[config.mk]
export PLATFORM = ihp-sg13g2
export DESIGN_NAME = adc_frame_collector
export DESIGN_NICKNAME = d
export VERILOG_FILES = /design/src/rtl/adc_frame_collector.sv
export SDC_FILE = /design/constraint.sdc
export NUM_CORES = 1
export LEC_CHECK = 0
export ABC_CLOCK_PERIOD_IN_PS = 1800
export BUFFER_PORTS_ARGS = -buffer_cell sg13g2_buf_2
export CELL_PAD_IN_SITES_DETAIL_PLACEMENT = 0
export CELL_PAD_IN_SITES_GLOBAL_PLACEMENT = 1
export CORE_MARGIN = 20
export CORE_UTILIZATION = 37
export CTS_CLUSTER_SIZE = 8
export DETAILED_ROUTE_END_ITERATION = 12
export PLACE_DENSITY_LB_ADDON = 0.25
export SLEW_MARGIN = 20
export SYNTH_ARGS = -nofsm -noshare
export SYNTH_HDL_FRONTEND = slang
export SYNTH_SLANG_ARGS = --single-unit
[constraint.sdc]
create_clock -name clk -period 1.8 [get_ports clk]
set_clock_uncertainty 0.1 [all_clocks]
set_input_delay 0.18 -clock clk [delete_from_list [all_inputs] [get_ports clk]]
set_output_delay 0.18 -clock clk [all_outputs]
set_load 0.01 [all_outputs]
[src/rtl/adc_frame_collector.sv]
// adc_frame_collector
//   Collects one averaged ADC result per electrode step into a small result
//   buffer. Each step_done pulse starts a step: wait SETTLE_CYCLES for the
//   analog path to settle, take 2^AVG_LOG2 conversions one at a time, then
//   store the truncated mean at buffer[step_idx]. frame_done pulses once the
//   last step of a frame (index NUM_STEPS-1) has been stored.
//
// Ports
//   clk         rising-edge clock
//   rst         synchronous active-high reset (also clears the result buffer)
//   step_done   one-cycle pulse: mux/DAC are set, tmux_ctrl holds the step index
//   tmux_ctrl   step index, sampled with step_done
//   adc_start   one-cycle conversion request to the ADC interface
//   adc_valid   one-cycle strobe qualifying adc_data
//   adc_data    unsigned ADC sample
//   rd_addr     result buffer read address
//   rd_data     registered buffer[rd_addr]
//   busy        high whenever the FSM is not in IDLE
//   frame_done  one-cycle pulse in the cycle after the last step is stored
//   overrun     sticky: step_done arrived while busy (cleared only by rst)
module adc_frame_collector #(
  parameter int SETTLE_CYCLES = 8,
  parameter int AVG_LOG2      = 2,
  parameter int ADC_W         = 16,
  parameter int NUM_STEPS     = 16
) (
  input  logic             clk,
  input  logic             rst,
  input  logic             step_done,
  input  logic [3:0]       tmux_ctrl,
  output logic             adc_start,
  input  logic             adc_valid,
  input  logic [ADC_W-1:0] adc_data,
  input  logic [3:0]       rd_addr,
  output logic [ADC_W-1:0] rd_data,
  output logic             busy,
  output logic             frame_done,
  output logic             overrun
);

  localparam int ACC_W = ADC_W + AVG_LOG2;
  localparam int CNT_W = AVG_LOG2 + 1;
  localparam int SET_W = (SETTLE_CYCLES > 0) ? $clog2(SETTLE_CYCLES + 1) : 1;

  localparam logic [CNT_W-1:0] NSAMP     = CNT_W'(1 << AVG_LOG2);
  localparam logic [SET_W-1:0] SETTLE_LD = SET_W'(SETTLE_CYCLES);
  localparam logic [4:0]       NSTEP5    = 5'(NUM_STEPS);
  localparam logic [4:0]       LAST5     = 5'(NUM_STEPS - 1);

  typedef enum logic [1:0] {
    IDLE    = 2'd0,
    SETTLE  = 2'd1,
    CONVERT = 2'd2,
    STORE   = 2'd3
  } state_t;

  state_t             state_q, state_d;
  logic [SET_W-1:0]   settle_q, settle_d;
  logic [CNT_W-1:0]   cnt_q, cnt_d;
  logic [CNT_W-1:0]   cnt_inc;
  logic [ACC_W-1:0]   acc_q, acc_d;
  logic [3:0]         step_idx_q, step_idx_d;
  logic               start_req_q, start_req_d;
  logic               frame_done_q, frame_done_d;
  logic               overrun_q, overrun_d;
  logic [ADC_W-1:0]   rd_data_q, rd_data_d;
  logic [ADC_W-1:0]   mem_q [NUM_STEPS];
  logic               wr_en;
  logic [ADC_W-1:0]   wr_data;

  // Mean of the accumulated samples, truncated toward zero.
  function automatic logic [ADC_W-1:0] avg_trunc(input logic [ACC_W-1:0] acc);
    return acc[ACC_W-1:AVG_LOG2];
  endfunction

  always_comb begin
    state_d      = state_q;
    settle_d     = settle_q;
    cnt_d        = cnt_q;
    acc_d        = acc_q;
    step_idx_d   = step_idx_q;
    start_req_d  = 1'b0;
    frame_done_d = 1'b0;
    overrun_d    = overrun_q;
    wr_en        = 1'b0;
    wr_data      = avg_trunc(acc_q);
    adc_start    = 1'b0;
    cnt_inc      = cnt_q + 1'b1;

    // STORE is not IDLE, so a step_done in the returning cycle is an overrun too.
    if (step_done && (state_q != IDLE)) begin
      overrun_d = 1'b1;
    end

    case (state_q)
      IDLE: begin
        if (step_done) begin
          step_idx_d = tmux_ctrl;
          acc_d      = '0;
          cnt_d      = '0;
          settle_d   = SETTLE_LD;
          state_d    = SETTLE;
        end
      end
      SETTLE: begin
        if (settle_q == '0) begin
          adc_start = 1'b1;
          state_d   = CONVERT;
        end else begin
          settle_d = settle_q - 1'b1;
        end
      end
      CONVERT: begin
        // Next request goes out the cycle after a sample lands, so only one
        // conversion is ever outstanding.
        adc_start = start_req_q;
        if (adc_valid) begin
          acc_d = acc_q + ACC_W'(adc_data);
          cnt_d = cnt_inc;
          if (cnt_inc < NSAMP) begin
            start_req_d = 1'b1;
          end else begin
            state_d = STORE;
          end
        end
      end
      STORE: begin
        // Out-of-range step indices run the full sequence but never write.
        wr_en        = ({1'b0, step_idx_q} < NSTEP5);
        frame_done_d = ({1'b0, step_idx_q} == LAST5);
        state_d      = IDLE;
      end
      default: state_d = IDLE;
    endcase

    rd_data_d = ({1'b0, rd_addr} < NSTEP5) ? mem_q[rd_addr] : '0;
  end

  always_ff @(posedge clk) begin
    if (rst) begin
      state_q      <= IDLE;
      settle_q     <= '0;
      cnt_q        <= '0;
      acc_q        <= '0;
      step_idx_q   <= '0;
      start_req_q  <= 1'b0;
      frame_done_q <= 1'b0;
      overrun_q    <= 1'b0;
      rd_data_q    <= '0;
      for (int i = 0; i < NUM_STEPS; i++) begin
        mem_q[i] <= '0;
      end
    end else begin
      state_q      <= state_d;
      settle_q     <= settle_d;
      cnt_q        <= cnt_d;
      acc_q        <= acc_d;
      step_idx_q   <= step_idx_d;
      start_req_q  <= start_req_d;
      frame_done_q <= frame_done_d;
      overrun_q    <= overrun_d;
      // Read samples the pre-write contents: same-address read returns old data.
      rd_data_q    <= rd_data_d;
      if (wr_en) begin
        mem_q[step_idx_q] <= wr_data;
      end
    end
  end

  assign busy       = (state_q != IDLE);
  assign frame_done = frame_done_q;
  assign overrun    = overrun_q;
  assign rd_data    = rd_data_q;

endmodule

---- Yosys cells after proc, flatten, opt, wreduce, memory -nomap -nowiden ----
Memories as Yosys holds them, arrays and structs flattened. A register that Yosys moved wholly into a read port is not among the register bits.
Index checks and enable logic that the tools add are counted.
cells by class
  $add $sub $neg .......................... 3
  magnitude comparators ................... 1
  equality and inequality tests ........... 9
  multiplexer cells ....................... 26
  bitwise operators ....................... 3
  reductions and logical operators ........ 13
operators by type and width
  operator             count
  $mux 18              2
  $pmux 18 s2          1
  $add 18x16->18       1
  $mux 16              1
  $reduce_or 16->1     1
  $mux 4               3
  $ne 2x2->1 const B   5
  $mux 1               9
  $mux 2               4
  $pmux 2 s4           1
  $pmux 4 s2           1
  $mux 3               2
  $pmux 3 s2           1
  $reduce_and 3->1     2
  $reduce_bool 2->1    3
  $eq 2x2->1 const B   2
  $eq 4x4->1 const B   1
  $logic_not 4->1      1
  $reduce_and 4->1     1
  $sub 4x1->4 const B  1
  $add 3x1->3 const B  1
  $lt 3x3->1 const B   1
  $not 1->1            3
  $reduce_or 3->1      1
  6 further kinds      6
word-level totals
  register bits after elaboration ......... 34
  memory bits (writable) .................. 256
  bits of input ports ..................... 28
  output and inout port bits .............. 20
  logic and storage cells ................. 64
  memories ................................ 1
memories
  memory  depth  bits a word  read ports  clocked after Yosys merged registers in  write ports  RTL line  source
  mem_q   16     16           1           1                                        16           67        logic [ADC_W-1:0] mem_q [NUM_STEPS];

---- Depth between registers and ports, before layout ----
Gate-level depths: netlist of run 1.
  depth in word-level cells ............... 7
  depth in mapped cells ................... 12
  gate-level depth less buffers ........... 10

---- Worst setup path before layout of run 1 ----
OpenSTA, ideal clock, no wires.
  path kind ............................... register to register
  start point ............................. reg acc_q[1]
  end point ............................... reg acc_q[13]
  arrival ................................. 1516 ps
  required time ........................... 1580 ps
  slack ................................... 63 ps
  stages on the path, launching flop included .. 13
  path buffers ............................ 2
  period minus slack after synthesis ...... 1737 ps
  cell sequence ........................... dfrbpq_1 a22oi_1 or2_1 a221oi_1 buf_4 a22oi_1 buf_4 nand4_1 nand4_1 a221oi_1 xnor2_1 mux2_1 a21oi_2
on the way
  cells in the longest elaborated chain, start to end .. 3
ends and longest elaborated chain
  element                 RTL line  source
  from (decl)             61        logic [ACC_W-1:0] acc_q, acc_d;
  from (signal assigned)  144       acc_q <= '0;
  from (signal assigned)  157       acc_q <= acc_d;
  $add 18x16->18          118       acc_d = acc_q + ACC_W'(adc_data);
  $mux 18                 117       if (adc_valid) begin
  $pmux 18 s2             95        case (state_q)
No other way between the ends. The select of a mux whose other input is x is not followed.
A chain may end at the register's enable or synchronous reset.

---- Worst setup path in the final report of run 1 ----
  start point ............................. reg acc_q[3]
  end point ............................... reg acc_q[13]
The elaborated chain is that of the path after synthesis.

==> results, run 1 <==
- The count of vias placed by the detailed router is 11,870.
- The mean instance size in the synthesized netlist is 17.61 µm².
- In this run, the combinational gates consume 4.6% of the power.
- The max-cap violation count is 0.
- Along the worst path, the maximum fanout reaches 5.
- The area of the mapped netlist is 28,160 µm².
- The final setup TNS is 0 ps.
- The last weighted congestion value of the routability-driven placer is 0.4713.
- Compared with the post-synthesis result, the final layout area differs by 20.70%.
- The clock slew seen by the registers of the worst setup and hold paths is 30 ps.
- TritonCTS created 48 clock buffers.
- The instance area after placement is 31,650 µm².
- The number of levels the H-tree was split into is 3.
- The highest ir drop seen on vdd is 26.30 mV.
- The region available for standard cell placement spans 74,990 µm².
- The flow ran to the end, and the final reports show no timing, DRC or antenna violations.
- In this run the remaining antenna-violating nets after routing total 0.
- The data arrival time of the critical path is 1890 ps.
- The floorplan step defined a die boundary enclosing 99,790 µm².
- Power spread over the standard cell area amounts to 462.0 nW/µm².
- Pin placement for this block handled 48 I/O pins.
- The number of max-fanout violations in the final report is 0.
- In this run, flip-flops and latches consume 59.0% of the power.
- The final wirelength is 55,890 µm.
- The total inserted antenna cells is 0.
- The floorplan has 72 rows.
- The relative slew slack is 88.10%.
- The width of the chip is 315.9 µm.
- The clock network is responsible for 36.4% of the overall power.
- STA classifies the critical path startpoint as a flip-flop.
- The via-per-instance ratio is 5.594.
- The main flop type after synthesis is sg13g2_dfrbpq_1.
- The total number of yosys warnings is 1.
- Global routing consumed, over all layers together, 7.454% of the routing resources.
- The count of endpoints failing setup in the final report is 0.
- Counting flops and latches in the post-synthesis netlist gives 306.
- In the global route stage, Metal2 resource usage came out at 18.07%.
- The minimum clock period is 1787 ps.
- The worst setup slack after placement is -106.2 ps.
- Counting distinct cell types in the post-synthesis netlist gives 31.
- The CTS tree is built.
- Of the cells placed in the final design, the portion with a size suffix greater than 1 is 8.200%.
- The floorplan die height is 315.9 µm.
- The leakage power figure is 2718 nW.
- The clock root buffer is sg13g2_buf_8.
- After routing the design area is 34,000 µm².
- The count of TritonRoute iterations in the first routing pass is 4.
- In this run the most used layer during global routing was Metal2.
- Dividing the final minimum period by the clock period gives 99.26%.
- The final number of max-transition violations is 0.
- The layout filler cell count is 4,479.
- The HPWL after detailed placement is 42,430 µm.
- The cell count after synthesis is 1,599.
- The worst hold path belongs to the class primary input to flip-flop.
- The maximum clock path buffer count is 3.
- Setup repair after global routing could not meet its margin everywhere.
- The starting DRC count in detailed routing is 416.
- Global routing finished with a remaining overflow of 0.
- The clock insertion delay at the later pin of the skew report is 320 ps.
- The number of antenna violations at the first check in global routing is 0.
- Setup slack on the worst reg-to-reg path comes out at 10 ps.
- The number of hold-slack violations in the final timing report is 0.
- The initial utilization of the core area, before any placement, comes to 37.56%.
- The count of buffers added on input and output ports is 47.
- The proportion of total power due to net switching is 15.55%.
- For this design, the sink count on the clock tree is 306.
- The Metal3 capacity usage during global routing is 12.28%.
- The worst hold margin is 49.67 ps.
- The area used by sequential logic in the layout is 14,990 µm².
- The first-pass GRT wire length is 86,610 µm.
- The largest net degree at the start of global routing is 9.
- The register area share after synthesis is 53.23%.
- The worst path meets setup with 13.38 ps of slack.
- The average wire per standard cell is 26.34 µm.
- The DRC violation count after routing is 0.
- The endpoint kind of the worst setup timing path is a flip-flop.
- The required time at the endpoint of the critical path is 1900 ps.
- Total power for the finished layout comes to 15.70 mW.
- The via count of the first global-routing pass is 12,510.
- At the pin with the least slew margin, the transition time is 298.4 ps.
- The net load switching power is 2.443 mW.
- In the global route stage, Metal4 resource usage came out at 0.008559%.
- The worst setup path is of the flip-flop to flip-flop kind.
- Cell internal power was estimated by the tool at 13.26 mW.
- The maximum clock frequency is 559.7 MHz.
- Across the placement rows, the number of tap cells is 0.
- In the final layout, the multi-input gates occupy 11,910 µm².
- The net total in the final layout is 2,150.
-- placed cells by master (no fill, tap or decap), drive strengths merged, types with 17 or more instances in the layout --
cell type,n
a21oi,26
a22oi,17
buf,365
dfrbpq,306
mux4,80
nand2,463
nand2b,96
nor2,68
nor2b,20
o21ai,281
tiehi,306
-- stage by stage --
stage	util [%]	std cells
finish	45.34	2122
global route	45.34	2122
CTS	45.21	2119
detailed placement	42.20	2053
global placement	42.20	2053
floorplan	-	1904
-- synth_stat cells (10+ instances only) --
master	number	area (µm²)
sg13g2_a22oi_1	17	184.4
sg13g2_mux4_1	80	3048
sg13g2_nand2b_1	96	870.9
sg13g2_nor3_1	12	108.9
sg13g2_buf_1	141	1023
sg13g2_nand3_1	12	108.9
sg13g2_nor2_1	68	493.5
sg13g2_nand2_1	463	3360
sg13g2_inv_1	10	54.43
sg13g2_a21oi_1	20	181.4
sg13g2_dfrbpq_1	306	14990
sg13g2_nor2b_1	19	172.4
sg13g2_o21ai_1	281	2549
-- timing repair --
action,in CTS,in global routing
hold buffers,7,0
hold endpoints to repair,7,0
pin swaps,16,21
gates resized for setup,1,17
endpoints found under the setup margin,4,22
setup buffers,9,5
-- kinds of logic (layout without fill, tap and decap cells) --
logic type | Yosys count | in the layout | synth area share, %
XOR/XNOR | 15 | 15 | 0.7731
AO/OA/AOI/OAI | 334 | 334 | 11.13
other | 1 | 306 | 0.02577
flip-flops | 306 | 306 | 53.23
multiplexers | 83 | 83 | 11.02
buffers and inverters | 164 | 382 | 4.703
AND/OR/NAND/NOR | 696 | 696 | 19.13
-- worst max-delay path: stages (launching register included) --
cell,delay (ps)
sg13g2_dfrbpq_2,190
sg13g2_a22oi_1,80
sg13g2_and2_1,90
sg13g2_a221oi_1,150
sg13g2_buf_2,130
sg13g2_a22oi_1,120
sg13g2_nand4_1,90
sg13g2_nand4_1,150
sg13g2_a221oi_1,190
sg13g2_xnor2_1,130
sg13g2_mux2_1,190
sg13g2_a21oi_2,50
-- sequential cells by signal, indices dropped and copies added, names as in the netlist --
signal / count
frame_done: 1
mem_q: 256
settle_q: 4
rd_data: 16
state_q: 2
overrun: 1
cnt_q: 3
step_idx_q: 4
acc_q: 18
start_req_q: 1
-- power by group through the flow --
stage / clock [mW] / combinational [mW] / sequential (mW)
6_report: 5.71 / 0.727 / 9.27
5_1_grt: 6.06 / 0.797 / 9.27
4_1_cts: 5.80 / 0.717 / 9.27
3_5_place_dp: 0 / 0.704 / 9.35
3_3_place_gp: 0 / 0.702 / 9.34
2_1_floorplan: 0 / 0.543 / 9.33
-- final timing paths --
path | startpoint | to | depth (start not counted)
setup / recovery | acc_q[3]$_SDFFE_PP0P_ | acc_q[13]$_SDFFE_PP0P_ | 11
setup reg to reg | acc_q[3]$_SDFFE_PP0P_ | acc_q[13]$_SDFFE_PP0P_ | 11
hold / removal | adc_data[9] | acc_q[9]$_SDFFE_PP0P_ | 4
hold reg to reg | overrun$_SDFFE_PP0P_ | overrun$_SDFFE_PP0P_ | 2
-- final cells by class --
type / count / area share [%]
clock buffer: 50 / 6.095
inverter: 10 / 0.1601
multi-input combinational: 1128 / 35.04
sequential: 306 / 44.11
tie: 306 / 6.533
timing repair buffer: 322 / 8.070
-- metal layers --
layer | wire [µm] | vias to the layer above
Metal1 | - | 6464
Metal2 | 30680 | 5302
Metal3 | 24750 | 101
Metal4 | 452 | 4
Metal5 | 9 | -
No activity file was read; power rests on OpenSTA's default activity.
==> run 2: changes to the inputs <==
--- a/config.mk
+++ b/config.mk
@@ -5,12 +5,12 @@
 export SDC_FILE = /design/constraint.sdc
 export NUM_CORES = 1
 export LEC_CHECK = 0
-export ABC_CLOCK_PERIOD_IN_PS = 1800
+export ABC_CLOCK_PERIOD_IN_PS = 1700
 export BUFFER_PORTS_ARGS = -buffer_cell sg13g2_buf_2
 export CELL_PAD_IN_SITES_DETAIL_PLACEMENT = 0
 export CELL_PAD_IN_SITES_GLOBAL_PLACEMENT = 1
 export CORE_MARGIN = 20
-export CORE_UTILIZATION = 37
+export CORE_UTILIZATION = 47
 export CTS_CLUSTER_SIZE = 8
 export DETAILED_ROUTE_END_ITERATION = 12
 export PLACE_DENSITY_LB_ADDON = 0.25
==> constraint.sdc (replaced) <==
create_clock -name clk -period 1.7 [get_ports clk]
set_clock_uncertainty 0.1 [all_clocks]
set_input_delay 0.17 -clock clk [delete_from_list [all_inputs] [get_ports clk]]
set_output_delay 0.17 -clock clk [all_outputs]
set_load 0.01 [all_outputs]
==> results, run 2 (synthesis results as in run 1) <==
- The run finished, with violations left.
- The final reports fail on negative setup slack.
- The number of standard cells in the final layout excluding fillers is 2,119 (-0.14%).
- The floorplan die height is 284.8 µm (-9.8%).
- The total track usage is 8.779% (+1.3 points).
- The relative slew slack came to 85.43% (-2.7 points).
- The worst hold-check path type is primary input to flip-flop.
- The number of levels the H-tree was split into is 3 (unchanged).
- The count of endpoints failing setup in the final report is 7 (+7).
- The count of vias placed by the detailed router is 11,960 (+0.72%).
- The clock sink total was 306 (unchanged).
- The number of buffer cells added on primary ports came to 47 (unchanged).
- CTS placed an instance of sg13g2_buf_8 at the clock tree root.
- The clock slew seen by the registers of the worst setup and hold paths is 30 ps (about the same).
- Setup repair after global routing could not meet its margin everywhere.
- The area added between synthesis and finish is 20.81% (about the same).
- The final number of max-transition violations is 0 (unchanged).
- The number of top-level design ports is 48 (unchanged).
- The data arrival time of the critical path was 1960 ps (+70 ps).
- In this run the worst setup path terminates at acc_q[13]$_SDFFE_PP0P_.
- The clock buffer count from CTS is 48 (unchanged).
- The die area is 81,110 µm² (-19%).
- The reg2reg setup slack was -170 ps (-180 ps).
- The minimum clock period is 1870 ps (+83.17 ps).
- The effective utilization at floorplan is 47.65% (+10 points).
- The via count of the first global-routing pass is 12,400 (-0.87%).
- The max-cap violation count is 0 (unchanged).
- The transition time at the pin with the least slew margin is 365.3 ps (+66.95 ps).
- The layout filler cell count is 3,170 (-29%).
- The largest net degree at the start of global routing is 9 (unchanged).
- TritonCTS built the clock tree.
- The first-pass GRT wire length was 84,280 µm (-2.7%).
- The average wire per standard cell was 25.56 µm (-3.0%).
- The maximum clock frequency came to 534.8 MHz (-4.4%).
- The start point of the critical path is acc_q[1]$_SDFFE_PP0P_.
- The fraction of layout cells with a size suffix above 1 is 9.061% (+0.86 points).
- The count of TritonRoute iterations in the first routing pass is 4 (unchanged).
- The worst setup path is launched from a flip-flop.
- The total core area is 59,110 µm² (-21%).
- The register with the most flip-flops is mem_q.
- The tapcell count was 0 (unchanged).
- The flip-flop count of the largest register after layout is 256 (unchanged).
- The kind of critical path is flip-flop to flip-flop.
- The final wirelength is 54,150 µm (-3.1%).
- The DRC violation count after routing came to 0 (unchanged).
- The leakage power figure came to 1740 nW (-36%).
- The required time at the endpoint of the critical path was 1790 ps (-110 ps).
- The final clock period utilization by the worst path was 110.0% (+11 points).
- The highest ir drop seen on vdd is 10.00 mV (-62%).
- The endpoint identified for the worst register-to-register timing path is acc_q[13]$_SDFFE_PP0P_.
- The setup slack after layout is -169.8 ps (-183.2 ps).
- The startpoint identified for the worst register-to-register timing path is acc_q[1]$_SDFFE_PP0P_.
- The last weighted congestion value of the routability-driven placer was 0.4827 (+2.4%).
- STA classifies the critical path endpoint as a flip-flop.
- The number of nets still failing antenna checks after routing is 0 (unchanged).
- The number of hold-slack violations in the final timing report is 0 (unchanged).
- The number of max-fanout violations in the final report was 0 (unchanged).
- The clock insertion delay at the later pin of the skew report is 310 ps (about the same).
- The number of placement rows came to 64 (-11%).
- The total inserted antenna cells is 0 (unchanged).
- The final HPWL from detailed placement is 41,480 µm (-2.2%).
- Leaving out fill and tap cells, the most frequent cell in the layout is sg13g2_nand2_1.
- The number of antenna violations at the first check in global routing is 0 (unchanged).
- The via-per-instance ratio is 5.642 (+0.86%).
- Leaving out fill and tap cells, the most frequent cells in the layout are sg13g2_nand2_1 (462), sg13g2_tiehi (306), sg13g2_dfrbpq_1 (305).
- The overflow left after global routing is 0 (unchanged).
- The instance count after placement with tap cells included is 2,059 (+0.29%).
- The starting DRC count in detailed routing is 486 (+17%).
- The worst reg2reg path depth was 12 (+1).
- The maximum clock path buffer count was 3 (unchanged).
- The top fanout value on the critical path was 3 (-2).
- The power density over the cells is 487.2 nW/µm² (+5.5%).
- The width of the chip is 284.8 µm (-9.8%).
- The core occupancy in the finished layout is 57.57% (+12 points).
- The net total in the final layout is 2,147 (-0.14%).
[run 2: layer usage]
| layer | part of all wire [%] | GRT usage (%) | vias to the layer above | wire length [µm] |
|---|---|---|---|---|
| Metal5 | 0 | 0 | - | 0 |
| Metal1 | - | - | 6470 | - |
| Metal2 | 53 | 21.22 | 5326 | 28470 |
| Metal3 | 46 | 14.52 | 160 | 24810 |
| Metal4 | 1.6 | 0.05871 | 0 | 876 |
[run 2: cell type report]
cell class | count | area [µm²] | area share, %
clock buffers | 50 | 2072 | 6.089
inverters | 10 | 54.43 | 0.1600
multi-input cells | 1128 | 11900 | 34.96
flip-flops and latches | 306 | 14990 | 44.06
tie cells | 306 | 2221 | 6.527
repair buffers | 319 | 2791 | 8.201
[run 2: worst min path at each step]
| stage | start | to | slack [ps] | cells after the start |
|---|---|---|---|---|
| floorplan | tmux_ctrl[3] | step_idx_q[3]$_SDFFE_PP0P_ | 170 | 2 |
| global placement | overrun$_SDFFE_PP0P_ | overrun$_SDFFE_PP0P_ | 180 | 2 |
| detailed placement | overrun$_SDFFE_PP0P_ | overrun$_SDFFE_PP0P_ | 180 | 2 |
| CTS | adc_data[9] | acc_q[9]$_SDFFE_PP0P_ | 20 | 4 |
| global route | adc_data[15] | acc_q[15]$_SDFFE_PP0P_ | 30 | 4 |
| finish | adc_valid | state_q[0]$_SDFFE_PP0P_ | 60 | 5 |
[run 2: through the flow]
step                      TNS, ps  power, mW  area (µm²)  setup WS, ps  hold WS (ps)
final                      -565.6      16.58       34030        -169.8         55.44
after global routing        -1509      16.95       34030        -297.8         27.10
after CTS                  -461.3      16.62       33960        -150.8         21.93
after detailed placement    -1086      10.64       31760        -254.0         175.2
after global placement     -662.1      10.64       31760        -166.9         178.8
after floorplan            -36.76      10.46       30380        -36.76         171.1
[run 2: worst max-delay path: stages, from the launching register on]
cell	delay (ps)
sg13g2_dfrbpq_1	190
sg13g2_a22oi_1	90
sg13g2_or2_1	120
sg13g2_a221oi_1	160
sg13g2_buf_2	130
sg13g2_a22oi_1	90
sg13g2_buf_2	100
sg13g2_nand4_1	40
sg13g2_nand4_1	140
sg13g2_a221oi_1	210
sg13g2_xnor2_1	140
sg13g2_mux2_1	190
sg13g2_a21oi_2	50
[run 2: repair_timing]
action	in CTS	in global routing
endpoints found under the hold margin	5	0
pin swaps	9	17
cloned	0	0
endpoints found under the setup margin	7	27
hold buffers	5	0
setup buffers	5	4
gates resized for setup	3	14
[run 2: where the power goes]
group	switching, mW	internal (mW)
registers	0.0208	9.79
clock network	2.11	3.88
logic	0.397	0.371
==> run 3: changes to the inputs <==
--- a/config.mk
+++ b/config.mk
@@ -5,7 +5,7 @@
 export SDC_FILE = /design/constraint.sdc
 export NUM_CORES = 1
 export LEC_CHECK = 0
-export ABC_CLOCK_PERIOD_IN_PS = 1700
+export ABC_CLOCK_PERIOD_IN_PS = 1900
 export BUFFER_PORTS_ARGS = -buffer_cell sg13g2_buf_2
 export CELL_PAD_IN_SITES_DETAIL_PLACEMENT = 0
 export CELL_PAD_IN_SITES_GLOBAL_PLACEMENT = 1
==> constraint.sdc (replaced) <==
create_clock -name clk -period 1.9 [get_ports clk]
set_clock_uncertainty 0.1 [all_clocks]
set_input_delay 0.19 -clock clk [delete_from_list [all_inputs] [get_ports clk]]
set_output_delay 0.19 -clock clk [all_outputs]
set_load 0.01 [all_outputs]
==> results, run 3 (synthesis results as in run 1) <==
- The worst setup path is launched from a flip-flop.
- The number of levels the H-tree was split into was 3 (unchanged).
- The maximum clock path buffer count is 3 (unchanged).
- The overflow left after global routing is 0 (unchanged).
- The count of vias placed by the detailed router was 11,820 (-1.1%).
- The number of antenna violations at the first check in global routing is 0 (unchanged).
- The leakage power figure is 1764 nW (+1.4%).
- The maximum clock frequency came to 548.8 MHz (+2.6%).
- The required time at the endpoint of the critical path is 1990 ps (+200 ps).
- The number of nets still failing antenna checks after routing is 0 (unchanged).
- The area growth from synthesis to layout is 19.38%.
- The worst setup slack after placement is -87.98 ps (+166.0 ps).
- Grouping stages by cell kind, the critical path spends the most delay in compound AO/OA/AOI/OAI gates.
- The starting DRC count in detailed routing is 493 (+1.4%).
- The net total in the final layout came to 2,114 (-1.5%).
- The number of top-level design ports is 48 (unchanged).
- The count of endpoints failing setup in the final report is 0 (-7).
- The clock slew seen by the registers of the worst setup and hold paths is 30 ps (about the same).
- The final number of max-transition violations is 0 (unchanged).
- The clock insertion delay at the later pin of the skew report was 310 ps (about the same).
- The effective utilization at floorplan was 47.65% (unchanged).
- The worst reg2reg path depth is 12 (unchanged).
- The data arrival time of the critical path is 1910 ps (-50 ps).
- The number of cells on the worst hold path came to 4 (-1).
- The cell type of the slowest stage on the worst timing path is sg13g2_a221oi_1.
- The last weighted congestion value of the routability-driven placer is 0.4860 (+0.68%).
- The Metal3 layer wire length in the routed design was 24,530 µm (-1.1%).
- The flip-flop count of the largest register after layout came to 256 (unchanged).
- TritonCTS built the clock tree.
- The total track usage is 8.716% (-0.064 points).
- The clock buffer count from CTS is 48 (unchanged).
- The via count of the first global-routing pass was 12,310 (-0.69%).
- The kind of critical path is flip-flop to flip-flop.
- The fraction of layout cells with a size suffix above 1 is 7.239% (-1.8 points).
- The average wire per standard cell came to 25.96 µm (+1.6%).
- The final clock period utilization by the worst path was 95.90% (-14 points).
- The total Metal4 wirelength after detailed routing came to 1024 µm (+17%).
- In this run the critical register-to-register path is captured at acc_q[13]$_SDFFE_PP0P_.
- The final design area excluding fillers is 33,620 µm² (-1.2%).
- The worst hold margin is 66.23 ps (+10.80 ps).
- The worst hold-check path type is primary input to flip-flop.
- The tapcell count came to 0 (unchanged).
- The via-per-instance ratio is 5.668 (+0.45%).
- The setup slack after layout was 77.93 ps (+247.7 ps).
- The first-pass GRT wire length was 83,810 µm (-0.56%).
- The count of TritonRoute iterations in the first routing pass came to 4 (unchanged).
- The floorplan die height is 284.8 µm (unchanged).
- The final total power is 14.80 mW (-11%).
- The reg2reg setup slack is 80 ps (+250 ps).
- The clock root buffer is sg13g2_buf_8.
- The buffer and inverter count on the worst path is 2 (unchanged).
- The power density over the cells is 440.3 nW/µm² (-9.6%).
- The launch instance of the worst min-delay path is adc_data[15].
- The final wirelength came to 54,160 µm (about the same).
- The detailed-routing wirelength on Metal2 is 28,600 µm (+0.46%).
- The run finished with clean final reports.
- The final HPWL from detailed placement came to 41,290 µm (-0.48%).
- The signal on the critical path passes through a22oi_1, or2_1, a221oi_1, buf_2, a22oi_1, buf_4, nand4_1, nand4_1, a221oi_1, xnor2_1, mux2_1, a21oi_2.
- The highest ir drop seen on vdd is 8.488 mV (-15%).
- The largest net degree at the start of global routing was 9 (unchanged).
- The width of the chip was 284.8 µm (unchanged).
- The leading cell type in the layout, fill and taps excluded is sg13g2_nand2_1.
- Setup repair after global routing could not meet its margin everywhere.
- The number of placement rows is 64 (unchanged).
- The endpoint kind of the worst setup timing path is a flip-flop.
- The max-cap violation count was 0 (unchanged).
- The register with the most flip-flops is mem_q.
- The top fanout value on the critical path is 5 (+2).
- The number of buffer cells added on primary ports is 47 (unchanged).
- The worst stage delay on the critical path is 210 ps (about the same).
- The layout filler cell count was 3,160 (-0.32%).
- The die area is 81,110 µm² (unchanged).
- The core occupancy in the finished layout is 56.89% (-0.68 points).
- The instance area after placement is 31,390 µm² (-1.2%).
- The number of max-fanout violations in the final report was 0 (unchanged).
- The total inserted antenna cells is 0 (unchanged).
- The number of hold-slack violations in the final timing report came to 0 (unchanged).
- The transition time at the pin with the least slew margin came to 330.3 ps (-35.01 ps).
- The DRC violation count after routing was 0 (unchanged).
- The clock sink total is 306 (unchanged).
- The path with the worst hold slack has its endpoint at acc_q[15]$_SDFFE_PP0P_.
- The relative slew slack came to 86.83% (+1.4 points).
- The total core area is 59,110 µm² (unchanged).
- The minimum clock period is 1822 ps (-47.72 ps).
- In the layout the commonest cells are sg13g2_nand2_1 (463), sg13g2_tiehi (306), sg13g2_dfrbpq_1 (303).
- The reg-to-reg startpoint is acc_q[1]$_SDFFE_PP0P_.
==> run 3: report_power, final <==
| part | switching, mW | internal (mW) |
|---|---|---|
| combinational | 0.347 | 0.318 |
| sequential | 0.0190 | 8.76 |
| clock | 1.88 | 3.47 |
==> run 3: how the worst max path moves through the flow <==
stage                                from                endpoint  slack, ps  cells after the start
floorplan           acc_q[1]$_SDFFE_PP0P_  acc_q[13]$_SDFFE_PP0P_        160                     12
global placement              adc_data[1]  acc_q[13]$_SDFFE_PP0P_        -60                     11
detailed placement            adc_data[1]  acc_q[13]$_SDFFE_PP0P_        -90                     11
CTS                 acc_q[4]$_SDFFE_PP0P_  acc_q[13]$_SDFFE_PP0P_          5                     11
global route        acc_q[1]$_SDFFE_PP0P_  acc_q[13]$_SDFFE_PP0P_        -50                     12
finish              acc_q[1]$_SDFFE_PP0P_  acc_q[13]$_SDFFE_PP0P_         80                     12
==> run 3: per-layer routing <==
| metal | track usage [%] | share of wire, % |
|---|---|---|
| Metal5 | 0 | 0.0055 |
| Metal4 | 0.08540 | 1.9 |
| Metal3 | 14.43 | 45 |
| Metal2 | 21.02 | 53 |
==> run 3: timing repair <==
item,CTS,global route
setup buffers,1,5
endpoints found under the hold margin,6,0
setup endpoints to repair,2,6
pin swaps,2,10
gates resized for setup,0,3
hold buffers,6,0
==> run 3: tightest hold or removal path: cells and delay by family <==
kind / cells / cell delay, ps
AND/OR/NAND/NOR: 1 / 50
AO/OA/AOI/OAI: 1 / 50
XOR/XNOR: 1 / 70
buffers and inverters: 1 / 80
==> run 3: through the flow <==
step / setup TNS [ps] / cells
2_1_floorplan: 0 / 1904
4_1_cts: 0 / 2081
3_5_place_dp: -126.4 / 2024
3_3_place_gp: -62.60 / 2024
5_1_grt: -50.50 / 2086
6_report: 0 / 2086
==> run 3: layout make-up <==
type,count,area (µm²),share of cell area [%]
multi-input combinational,1128,11840,35.22
sequential,306,15000,44.60
clock buffer,50,2072,6.163
inverter,10,54.43,0.1619
timing repair buffer,286,2437,7.247
tie,306,2221,6.605
